`src/rtl/pakin_asm.sv`:
```
// Packet receive/assembly stage: rebuilds full messages from indexed packets
// and hands each one to the downstream cell over a double-buffered 4-phase link.
module pakin_asm #(
   parameter int PSZ         = 4,
   parameter int ASZ         = 6,
   parameter int DSZ         = 4,
   parameter int RSZ         = 4,
   parameter int MSZ         = 2*ASZ+DSZ+RSZ,
   parameter int TOT_PKS     = MSZ/PSZ+1,
   parameter int PIW         = (TOT_PKS > 1) ? $clog2(TOT_PKS) : 1,
   parameter int RCV_REQ_CKS = 2,
   parameter int SND_ACK_CKS = 2
) (
   input  logic           gch_clk,
   input  logic           gch_reset,
   output logic           gch_ready,
   input  logic [PSZ-1:0] rcv0_pakio,
   input  logic [PIW-1:0] rcv0_pidx,
   input  logic           rcv0_req,
   output logic           rcv0_ack,
   output logic [MSZ-1:0] snd0_msg,
   output logic           snd0_req,
   input  logic           snd0_ack,
   output logic           err_seq
);

   localparam int AW = TOT_PKS*PSZ;
   localparam logic [PIW-1:0] LAST = PIW'(TOT_PKS-1);

   typedef enum logic {COLLECT, ACKHI} rstate_t;

   rstate_t                state;
   logic                   init_q;
   logic [RCV_REQ_CKS-1:0] rq_h;
   logic [SND_ACK_CKS-1:0] sa_h;
   logic [AW-1:0]          asm_q;
   logic [AW-1:0]          asm_nx;
   logic [PIW-1:0]         exp_idx;
   logic                   out_full;
   logic                   s_wait;

   logic rq_hi, rq_lo, sa_hi, sa_lo;
   logic hit, is_last, freeing, can_fill;

   // a level only counts once every sample in the history agrees
   assign rq_hi = &rq_h;
   assign rq_lo = ~|rq_h;
   assign sa_hi = &sa_h;
   assign sa_lo = ~|sa_h;

   assign hit      = (rcv0_pidx == exp_idx);
   assign is_last  = (exp_idx == LAST);
   assign freeing  = s_wait & sa_lo;
   assign can_fill = ~out_full | freeing;

   always_comb begin
      asm_nx = asm_q;
      asm_nx[int'(exp_idx)*PSZ +: PSZ] = rcv0_pakio;
   end

   always_ff @(posedge gch_clk) begin
      if (gch_reset || !init_q) begin
         init_q    <= ~gch_reset;
         gch_ready <= 1'b0;
         state     <= COLLECT;
         rq_h      <= '0;
         sa_h      <= '0;
         asm_q     <= '0;
         exp_idx   <= '0;
         out_full  <= 1'b0;
         s_wait    <= 1'b0;
         rcv0_ack  <= 1'b0;
         snd0_req  <= 1'b0;
         snd0_msg  <= '0;
         err_seq   <= 1'b0;
      end else begin
         gch_ready <= 1'b1;
         rq_h      <= (rq_h << 1) | RCV_REQ_CKS'(rcv0_req);
         sa_h      <= (sa_h << 1) | SND_ACK_CKS'(snd0_ack);
         err_seq   <= 1'b0;

         if (s_wait) begin
            if (sa_lo) begin
               out_full <= 1'b0;
               s_wait   <= 1'b0;
            end
         end else if (snd0_req) begin
            if (sa_hi) begin
               snd0_req <= 1'b0;
               s_wait   <= 1'b1;
            end
         end else if (out_full) begin
            snd0_req <= 1'b1;
         end

         // a fill below overrides a same-cycle free above
         unique case (state)
            COLLECT: begin
               if (rq_hi) begin
                  if (hit && !is_last) begin
                     asm_q    <= asm_nx;
                     exp_idx  <= exp_idx + 1'b1;
                     rcv0_ack <= 1'b1;
                     state    <= ACKHI;
                  end else if (hit) begin
                     if (can_fill) begin
                        asm_q    <= asm_nx;
                        snd0_msg <= asm_nx[MSZ-1:0];
                        out_full <= 1'b1;
                        s_wait   <= 1'b0;
                        exp_idx  <= '0;
                        rcv0_ack <= 1'b1;
                        state    <= ACKHI;
                     end
                  end else if (rcv0_pidx == '0) begin
                     asm_q    <= AW'(rcv0_pakio);
                     exp_idx  <= PIW'(1);
                     rcv0_ack <= 1'b1;
                     state    <= ACKHI;
                  end else begin
                     err_seq  <= 1'b1;
                     rcv0_ack <= 1'b1;
                     state    <= ACKHI;
                  end
               end
            end
            ACKHI: begin
               if (rq_lo) begin
                  rcv0_ack <= 1'b0;
                  state    <= COLLECT;
               end
            end
            default: state <= COLLECT;
         endcase
      end
   end

endmodule
```
`config.mk`:
```
export PLATFORM = ihp-sg13g2
export DESIGN_NAME = pakin_asm
export DESIGN_NICKNAME = d
export VERILOG_FILES = /design/src/rtl/pakin_asm.sv
export SDC_FILE = /design/constraint.sdc
export NUM_CORES = 1
export LEC_CHECK = 0
export ABC_AREA = 0
export BUFFER_PORTS_ARGS = -buffer_cell sg13g2_buf_2
export CORE_UTILIZATION = 54
export CTS_BUF_LIST = sg13g2_buf_8
export DETAILED_ROUTE_END_ITERATION = 8
export PLACE_DENSITY = 0.89
export REMOVE_ABC_BUFFERS = 1
export SYNTH_ARGS = -nofsm -noshare
export SYNTH_HDL_FRONTEND = slang
export SYNTH_SLANG_ARGS = --single-unit
```
`constraint.sdc`:
```
create_clock -name gch_clk -period 1.15 [get_ports gch_clk]
set_input_delay 0.23 -clock gch_clk [delete_from_list [all_inputs] [get_ports gch_clk]]
set_output_delay 0.23 -clock gch_clk [all_outputs]
set_load 0.005 [all_outputs]
```
* Word level (Yosys, flattened, before mapping)
Cells that the tools add are included.
** Storage, ports and cells
- Input bits :: 11
- Logic and storage cells :: 89
- Output and inout bits :: 24
- Register bits :: 59
** Cells by class
- Equal/unequal tests :: 6
- Multiplexer cells :: 42
- Bitwise logic cells :: 9
- $add $sub $neg :: 2
- Reduce and logical (&&, ||, !) cells :: 15
- Shift operators :: 2
** Operators by type and width (count)
- 24-bit 2-to-1 mux :: 4
- 5-bit negator with 33-bit output :: 1
- 4-bit by 33-bit variable shift with 24-bit output, first input constant :: 1
- 4-bit by 33-bit variable part select with 24-bit output :: 1
- 1-bit 2-to-1 mux :: 31
- 24-bit bitwise mux :: 1
- 3-bit 2-to-1 mux :: 4
- 6-bit AND reduction :: 1
- 1-bit inverter :: 5
- 5-bit AND reduction :: 1
- 5-bit OR reduction :: 1
- 2-bit inequality test, second input constant :: 2
- 4-bit inequality test, second input constant :: 1
- 2-bit by 1-bit bitwise OR with 2-bit output :: 2
- 1-bit one-hot mux with 2 select lines :: 2
- 2-bit AND reduction :: 2
- 2-bit OR reduction :: 2
- 3-bit by 1-bit adder with 3-bit output, second input constant :: 1
- 3-bit == test :: 1
- 3-bit == test, second input constant :: 1
- 1-bit logical NOT :: 3
- 3-bit logical NOT :: 1
- 3-bit by 1-bit inequality test with 1-bit output, second input constant :: 1
- 3-bit AND reduction :: 1
- 5 further kinds :: 5

* Depth between registers and ports, before layout
Gate-level depths: netlist of run 1.
- Depth in word-level cells :: 9
- Depth in mapped cells :: 9

* Least setup slack after synthesis of run 1
Ideal clock, no wire load.
- Path kind :: reg2reg
- Start point :: reg exp_idx[2]
- End point :: reg asm_q[0]
- Cell stages (with the launch flop) :: 8
- Setup time :: 0.122 ns
- Clock period less this slack :: 1.181 ns
- Data arrival time :: 1.059 ns
- Data required time :: 1.028 ns
- Slack :: -0.031 ns
- Path buffers :: 2
- Path through :: dfrbpq_1 -> buf_16 -> nor4_2 -> or2_1 -> nand4_1 -> buf_4 -> a21oi_1 -> mux2_1
** Between the ends
- Word-level cells in the longest chain between the ends :: 6
- Elaborated cells on any way between the ends :: 14
- Classes of those cells :: add/sub (1); eq/ne (3); shift (2); mux (4); reduce/logical (4)
** Ends and longest elaborated chain
- start: declaration :: RTL line 38 : logic [PIW-1:0] exp_idx;
- start signal: assignment :: RTL line 102 : exp_idx <= exp_idx + 1'b1;
- 5-bit negator with 33-bit output :: RTL line 58 : asm_nx[int'(exp_idx)*PSZ +: PSZ] = rcv0_pakio;
- 4-bit by 33-bit variable part select with 24-bit output / 4-bit by 33-bit variable shift with 24-bit output (equally long branches) :: RTL line 58
- 24-bit bitwise mux :: RTL line 58
- 24-bit 2-to-1 mux :: RTL line 106 : if (can_fill) begin
- 24-bit 2-to-1 mux :: RTL line 105 : end else if (hit) begin
- 24-bit 2-to-1 mux :: RTL line 100 : if (hit && !is_last) begin
- end signal: assignment :: RTL line 101 : asm_q <= asm_nx;
- end signal: assignment :: RTL line 107 : asm_q <= asm_nx;
- end signal: assignment :: RTL line 116 : asm_q <= AW'(rcv0_pakio);
- end: declaration :: RTL line 36 : logic [AW-1:0] asm_q;
Parallel ways exist; a longest one is shown, timed or not. The select of a mux whose other input is x is not followed.
A chain may end at the register's enable or synchronous reset.

* Final worst setup path of run 1
- Start point :: reg exp_idx[2]
- End point :: reg asm_q[17]
The elaborated chain is that of the path after synthesis.

==> impl_metrics.env, run 1 <==
export IMPL_ff2ff_path_depth=8
export IMPL_setup_ws_ns=-0.0385
export IMPL_drv_slew=0
export IMPL_start_util_pct=55.4
export IMPL_nNetsFinal=457
export IMPL_grt_usage_pct=7.71
export IMPL_gr_total_overflow=0
export IMPL_drive_above_1_share_pct=31.9
export IMPL_worstMarginPinSlew_ns=0.238
export IMPL_timing_critical_path_cells="xnor2_1 > buf_2 > nand3_1 > buf_4 > a21oi_2 > buf_2 > nand4_1 > o21ai_1"
export IMPL_cts_made_buffers=9
export IMPL_synth_compound_area_share_pct=7.34
export IMPL_postSynthCellCount=306
export IMPL_ys_types=32
export IMPL_whs_path_depth=2
export IMPL_grt_max_degree=9
export IMPL_synth_comb_area_leader="simple AND/OR/NAND/NOR gates"
export IMPL_crit_required_ns=1.19
export IMPL_place_area_mm2=0.00634
export IMPL_hp_start="gch_reset"
export IMPL_root_buffer="buf_8"
export IMPL_worstReg2RegStart="exp_idx[2]"
export IMPL_avgViaCountPerCell=5.57
export IMPL_nFillCells=443
export IMPL_p_leak_nw=232
export IMPL_area_growth_pct=25.8
export IMPL_avgSynthCellArea_um2=17.8
export IMPL_critPathCaptureType="flip-flop"
export IMPL_drc=0
export IMPL_max_freq_mhz=841
export IMPL_synth_largest_area_cell="dfrbpq_1"
export IMPL_ys_ff_latch=55
export IMPL_place_port_buffers=34
export IMPL_synth_most_common_cell="dfrbpq_1"
export IMPL_cts_max_level=3
export IMPL_setup_tns_final_ns=-0.398
export IMPL_intPower_w=0.00322
export IMPL_dr_wl_metal4_um=616
export IMPL_rsz0062_at_grt="yes"
export IMPL_holdBufCountCts=0
export IMPL_hpwlAfterDp_um=7410
export IMPL_critPathMaxFanout=6
export IMPL_path_clk_slew_ns=0.03
export IMPL_switching_share_pct=14.6
export IMPL_power_w=0.00377
export IMPL_muxShareOfSynthArea_pct=8.01
export IMPL_cts_sinks=55
export IMPL_yosysWarnings=1
export IMPL_start_kind="flip-flop"
export IMPL_num_rows=26
export IMPL_drt_iter0_drc=223
export IMPL_synth_top_area_share_pct=49.6
export IMPL_worstPathArrival_ns=1.23
export IMPL_wl_metal2_um=5590
export IMPL_slew_headroom_pct=90.5
export IMPL_drt_total_wl_um=10000
export IMPL_cts_tree="done"
export IMPL_critPathMaxStageDelay_ns=0.22
export IMPL_antenna_found_initial=0
export IMPL_core_area_mm2=0.00981
export IMPL_synth_ff_type="dfrbpq_1"
export IMPL_yosys_area_share_simple_pct=26.7
export IMPL_die_height_um=135
export IMPL_utilization_pct=69.7
export IMPL_hold_path_end="init_q"
export IMPL_holdWs_ns=0.188
export IMPL_power_switching_w=0.000551
export IMPL_seqPwrFrac_pct=68.9
export IMPL_dieWidth_um=135
export IMPL_dr_wl_metal3_um=3810
export IMPL_antenna_cells=0
export IMPL_hold_viol=0
export IMPL_max_vdd_ir_drop_uv=3370
export IMPL_finalSetupViolations=23
export IMPL_tap_cell_count=0
export IMPL_synthXorXnorAreaFrac_pct=0.801
export IMPL_critPathKind="reg -> reg"
export IMPL_drv_fanout=0
export IMPL_critPathSlowestCell="dfrbpq_2"
export IMPL_clock_latency_ns=0.18
export IMPL_grt_pass1_vias=2491
export IMPL_synth_common_cells="dfrbpq_1, nor2_1, o21ai_1"
export IMPL_ios=35
export IMPL_wire_per_inst_um=22.5
export IMPL_postRouteAntennaNets=0
export IMPL_gp_congestion=0.465
export IMPL_synth_area_leaders="dfrbpq_1, mux2_1, nor2_1"
export IMPL_finalCritPeriodShare_pct=103
export IMPL_via_count=2477
export IMPL_ff2ff_setup_slack_ns=-0.04
export IMPL_period_minus_slack_ns=1.19
export IMPL_design_area_mm2=0.00684
export IMPL_maxCapViolCount=0
export IMPL_rr_endpoint="asm_q[17]"
export IMPL_failed_checks="negative setup slack"
export IMPL_ys_seq_area_share_pct=49.6
export IMPL_grt_first_pass_wirelength_um=15700
export IMPL_clkPwrFrac_pct=27.5
export IMPL_p_per_area_mw_per_mm2=551
export IMPL_worst_clock_skew_ns=0.00645
export IMPL_dieArea_mm2=0.0183
export IMPL_combPwrFrac_pct=3.6
export IMPL_synth_area_mm2=0.00544
export IMPL_cts_buffer_depth=2
export IMPL_outcome="complete, but fails checks"
export IMPL_hp_class="in -> reg"
export IMPL_drt_first_pass_iters=4
export IMPL_path_common_cell="buf_2"
-- critical path: cells and delay by family, from the launching register on --
family                 cells  cell delay [ns]
AND/OR/NAND/NOR            2             0.20
XOR/XNOR                   1             0.11
buffers and inverters      3             0.34
AO/OA/AOI/OAI              2             0.18
flip-flops                 1             0.22
-- placed cells by master (no fill, tap or decap), types with 7 or more instances in the layout --
cell type | Yosys | final
nor2_1 | 45 | 15
nand4_1 | 15 | 15
nor3_2 | 20 | 21
tiehi | 1 | 55
nand2_1 | 24 | 20
dfrbpq_1 | 55 | 52
buf_2 | 5 | 51
mux2_1 | 24 | 24
and2_1 | 15 | 15
inv_1 | 7 | 8
buf_8 | 3 | 19
buf_1 | 12 | 38
nand3_1 | 7 | 7
o21ai_1 | 28 | 28
nor2_2 | 4 | 34
-- flip-flops by register name, indices dropped and copies added (netlist names) --
register,cells
snd0_req,1
asm_q,20
out_full,1
gch_ready,1
rq_h,2
snd0_msg,20
s_wait,1
exp_idx,3
sa_h,2
err_seq,1
rcv0_ack,1
state,1
init_q,1
-- power groups by stage --
stage          registers, W   logic, W  clock network (W)
3_5_place_dp        0.00262   0.000122                  0
6_report            0.00260   0.000136            0.00104
5_1_grt             0.00259   0.000151            0.00113
3_3_place_gp        0.00262   0.000118                  0
2_1_floorplan       0.00262  0.0000555                  0
4_1_cts             0.00260   0.000126            0.00106
-- final cells by class --
class,count,area (um2),area share [%]
sequential,55,2700,39.5
multi-input combinational,218,2490,36.5
timing repair buffer,100,989,14.5
tie,55,399,5.84
clock buffer,9,212,3.11
inverter,7,38.1,0.557
clock inverter,1,5.44,0.0796
-- timing repair --
item | in CTS | in global routing
pin swaps | 16 | 24
endpoints found under the setup margin | 42 | 44
resized for setup | 24 | 34
setup buffers | 6 | 4
-- how the worst max path moves through the flow --
stage	end	slack [ns]	from
CTS	asm_q[17]	-0.02	exp_idx[2]
global route	asm_q[4]	-0.14	exp_idx[2]
floorplan	asm_q[0]	-0.71	gch_reset
global placement	snd0_msg[9]	-0.13	rcv0_pidx[1]
finish	asm_q[17]	-0.04	exp_idx[2]
detailed placement	snd0_msg[8]	-0.21	rcv0_pidx[1]
-- cells by family after synthesis --
family	count (synthesis)
flip-flops	55
buffers and inverters	32
AO/OA/AOI/OAI	42
AND/OR/NAND/NOR	149
XOR/XNOR	3
multiplexers	24
other	1
-- metrics by stage --
step,setup slack (ns),std cells
after floorplan,-0.706,335
final,-0.0385,445
after global routing,-0.143,445
after global placement,-0.128,428
after detailed placement,-0.208,428
after CTS,-0.0197,443
-- layer usage --
metal	up-vias	track usage (%)	share of wire, %
Metal1	1318	-	-
Metal2	1063	21.9	56
Metal3	96	10.3	38
Metal5	-	0	0
Metal4	0	0	6.2
(Power assumes the default switching activity.)
==> inputs of run 2 (changes only) <==
CORE_ASPECT_RATIO = 0.8   (was unset)
CORE_UTILIZATION = 53   (was 54)
CTS_BUF_LIST = sg13g2_buf_16   (was sg13g2_buf_8)
PLACE_DENSITY = 0.88   (was 0.89)
clock period = 1 ns   (was 1.15 ns; I/O delays follow)
==> impl_metrics.env, run 2 (synthesis results as in run 1) <==
export IMPL_seqPwrFrac_pct=58.5
export IMPL_utilization_pct=75.0
export IMPL_slew_headroom_pct=90.3
export IMPL_worstPathArrival_ns=1.30
export IMPL_drv_fanout=0
export IMPL_holdBufCountCts=0
export IMPL_grt_usage_pct=8.50
export IMPL_period_minus_slack_ns=1.26
export IMPL_drt_iter0_drc=255
export IMPL_die_height_um=126
export IMPL_p_leak_nw=207
export IMPL_start_util_pct=55.4
export IMPL_root_buffer="buf_16"
export IMPL_holdWs_ns=0.180
export IMPL_path_clk_slew_ns=0.03
export IMPL_drc=0
export IMPL_cts_buffer_depth=2
export IMPL_cts_sinks=55
export IMPL_hpwlAfterDp_um=8040
export IMPL_max_freq_mhz=796
export IMPL_p_per_area_mw_per_mm2=694
export IMPL_design_area_mm2=0.00736
export IMPL_cts_max_level=3
export IMPL_max_vdd_ir_drop_uv=8370
export IMPL_crit_required_ns=1.05
export IMPL_final_cell_mix="buf_2, buf_1, tiehi, dfrbpq_1, nor2_2"
export IMPL_cts_tree="done"
export IMPL_dieWidth_um=148
export IMPL_avgViaCountPerCell=5.84
export IMPL_cts_made_buffers=9
export IMPL_via_count=2803
export IMPL_combPwrFrac_pct=3.3
export IMPL_drv_slew=0
export IMPL_top_regs="asm_q (20), snd0_msg (20), exp_idx (3)"
export IMPL_power_w=0.00511
export IMPL_area_growth_pct=35.4
export IMPL_place_area_mm2=0.00649
export IMPL_timing_critical_path_cells="buf_1 > nand4_1 > o21ai_1 > o21ai_1 > buf_2 > a221oi_1 > buf_1 > o21ai_1"
export IMPL_critPathMaxStageDelay_ns=0.22
export IMPL_finalSetupViolations=48
export IMPL_grt_first_pass_wirelength_um=17900
export IMPL_gr_total_overflow=0
export IMPL_critPathMaxFanout=5
export IMPL_dieArea_mm2=0.0186
export IMPL_worstReg2RegStart="exp_idx[2]"
export IMPL_final_common_cell="buf_2"
export IMPL_core_area_mm2=0.00981
export IMPL_start_kind="flip-flop"
export IMPL_intPower_w=0.00436
export IMPL_rsz0062_at_grt="yes"
export IMPL_nFillCells=412
export IMPL_critPathKind="reg -> reg"
export IMPL_ios=35
export IMPL_nNetsFinal=492
export IMPL_switching_share_pct=14.7
export IMPL_clkPwrFrac_pct=38.1
export IMPL_drt_first_pass_iters=4
export IMPL_worstMarginPinSlew_ns=0.244
export IMPL_place_port_buffers=34
export IMPL_ff2ff_setup_slack_ns=-0.26
export IMPL_drive_above_1_share_pct=33.1
export IMPL_power_switching_w=0.000752
export IMPL_wire_per_inst_um=24.1
export IMPL_gp_congestion=0.526
export IMPL_postRouteAntennaNets=0
export IMPL_hold_viol=0
export IMPL_antenna_found_initial=0
export IMPL_critPathSlowestCell="dfrbpq_2"
export IMPL_critPathCaptureType="flip-flop"
export IMPL_failed_checks="negative setup slack"
export IMPL_finalCritPeriodShare_pct=126
export IMPL_grt_pass1_vias=2775
export IMPL_detailedPlace_worstSlack_ns=-0.284
export IMPL_hp_start="snd0_ack"
export IMPL_worst_clock_skew_ns=0.00411
export IMPL_startpoint="exp_idx[2]"
export IMPL_clock_latency_ns=0.16
export IMPL_path_common_cell="o21ai_1"
export IMPL_num_rows=23
export IMPL_setup_ws_ns=-0.257
export IMPL_maxCapViolCount=0
export IMPL_grt_max_degree=9
export IMPL_outcome="complete, but fails checks"
export IMPL_hp_class="in -> reg"
export IMPL_drt_total_wl_um=11600
export IMPL_antenna_cells=0
export IMPL_tap_cell_count=0
==> run 2: worst max-delay path, delay by kind of cell (launching register included) <==
kind                   cells  cell delay [ns]
AO/OA/AOI/OAI              4             0.47
flip-flops                 1             0.22
buffers and inverters      3             0.34
AND/OR/NAND/NOR            1             0.10
==> run 2: worst paths after layout <==
kind,cells past startpoint,endpoint
worst max-delay path,8,exp_idx[2]
worst min-delay path,2,sa_h[0]
worst max register to register,8,exp_idx[2]
worst min register to register,2,asm_q[10]
==> run 2: area by class of cell <==
class                      count  area, um2  share of cell area (%)
sequential                    55       2700                    36.7
inverter                       7       38.1                   0.518
timing repair buffer         135       1300                    17.6
multi-input combinational    218       2510                    34.1
tie                           55        399                    5.42
clock inverter                 1       5.44                  0.0740
clock buffer                   9        408                    5.55
==> run 2: power by group through the flow <==
| stage | Sequential (W) | Combinational, W | Clock (W) |
|---|---|---|---|
| 3_3_place_gp | 0.00301 | 0.000141 | 0 |
| 3_5_place_dp | 0.00301 | 0.000147 | 0 |
| 2_1_floorplan | 0.00301 | 0.0000638 | 0 |
| 4_1_cts | 0.00299 | 0.000154 | 0.00197 |
| 6_report | 0.00299 | 0.000170 | 0.00195 |
| 5_1_grt | 0.00299 | 0.000188 | 0.00205 |
==> run 2: metrics by stage <==
step / TNS, ns / instances
2_1_floorplan: -33.39 / 335
3_3_place_gp: -8.26 / 450
3_5_place_dp: -11.27 / 450
4_1_cts: -6.29 / 468
5_1_grt: -12.61 / 480
6_report: -9.92 / 480
==> run 2: timing repair <==
action | 4_1_cts | 5_1_grt
setup buffers | 9 | 12
gates resized for setup | 53 | 16
setup endpoints to repair | 48 | 50
pin swaps | 45 | 22
hold endpoints to repair | 0 | 0
==> run 2: metal layers <==
| metal | up-vias | wire length, um | share of wire, % | track usage [%] |
|---|---|---|---|---|
| Metal1 | 1390 | - | - | - |
| Metal2 | 1249 | 6120 | 53 | 22.6 |
| Metal3 | 160 | 4560 | 39 | 12.4 |
| Metal4 | 4 | 866 | 7.5 | 0.198 |
| Metal5 | - | 16 | 0.14 | 0 |
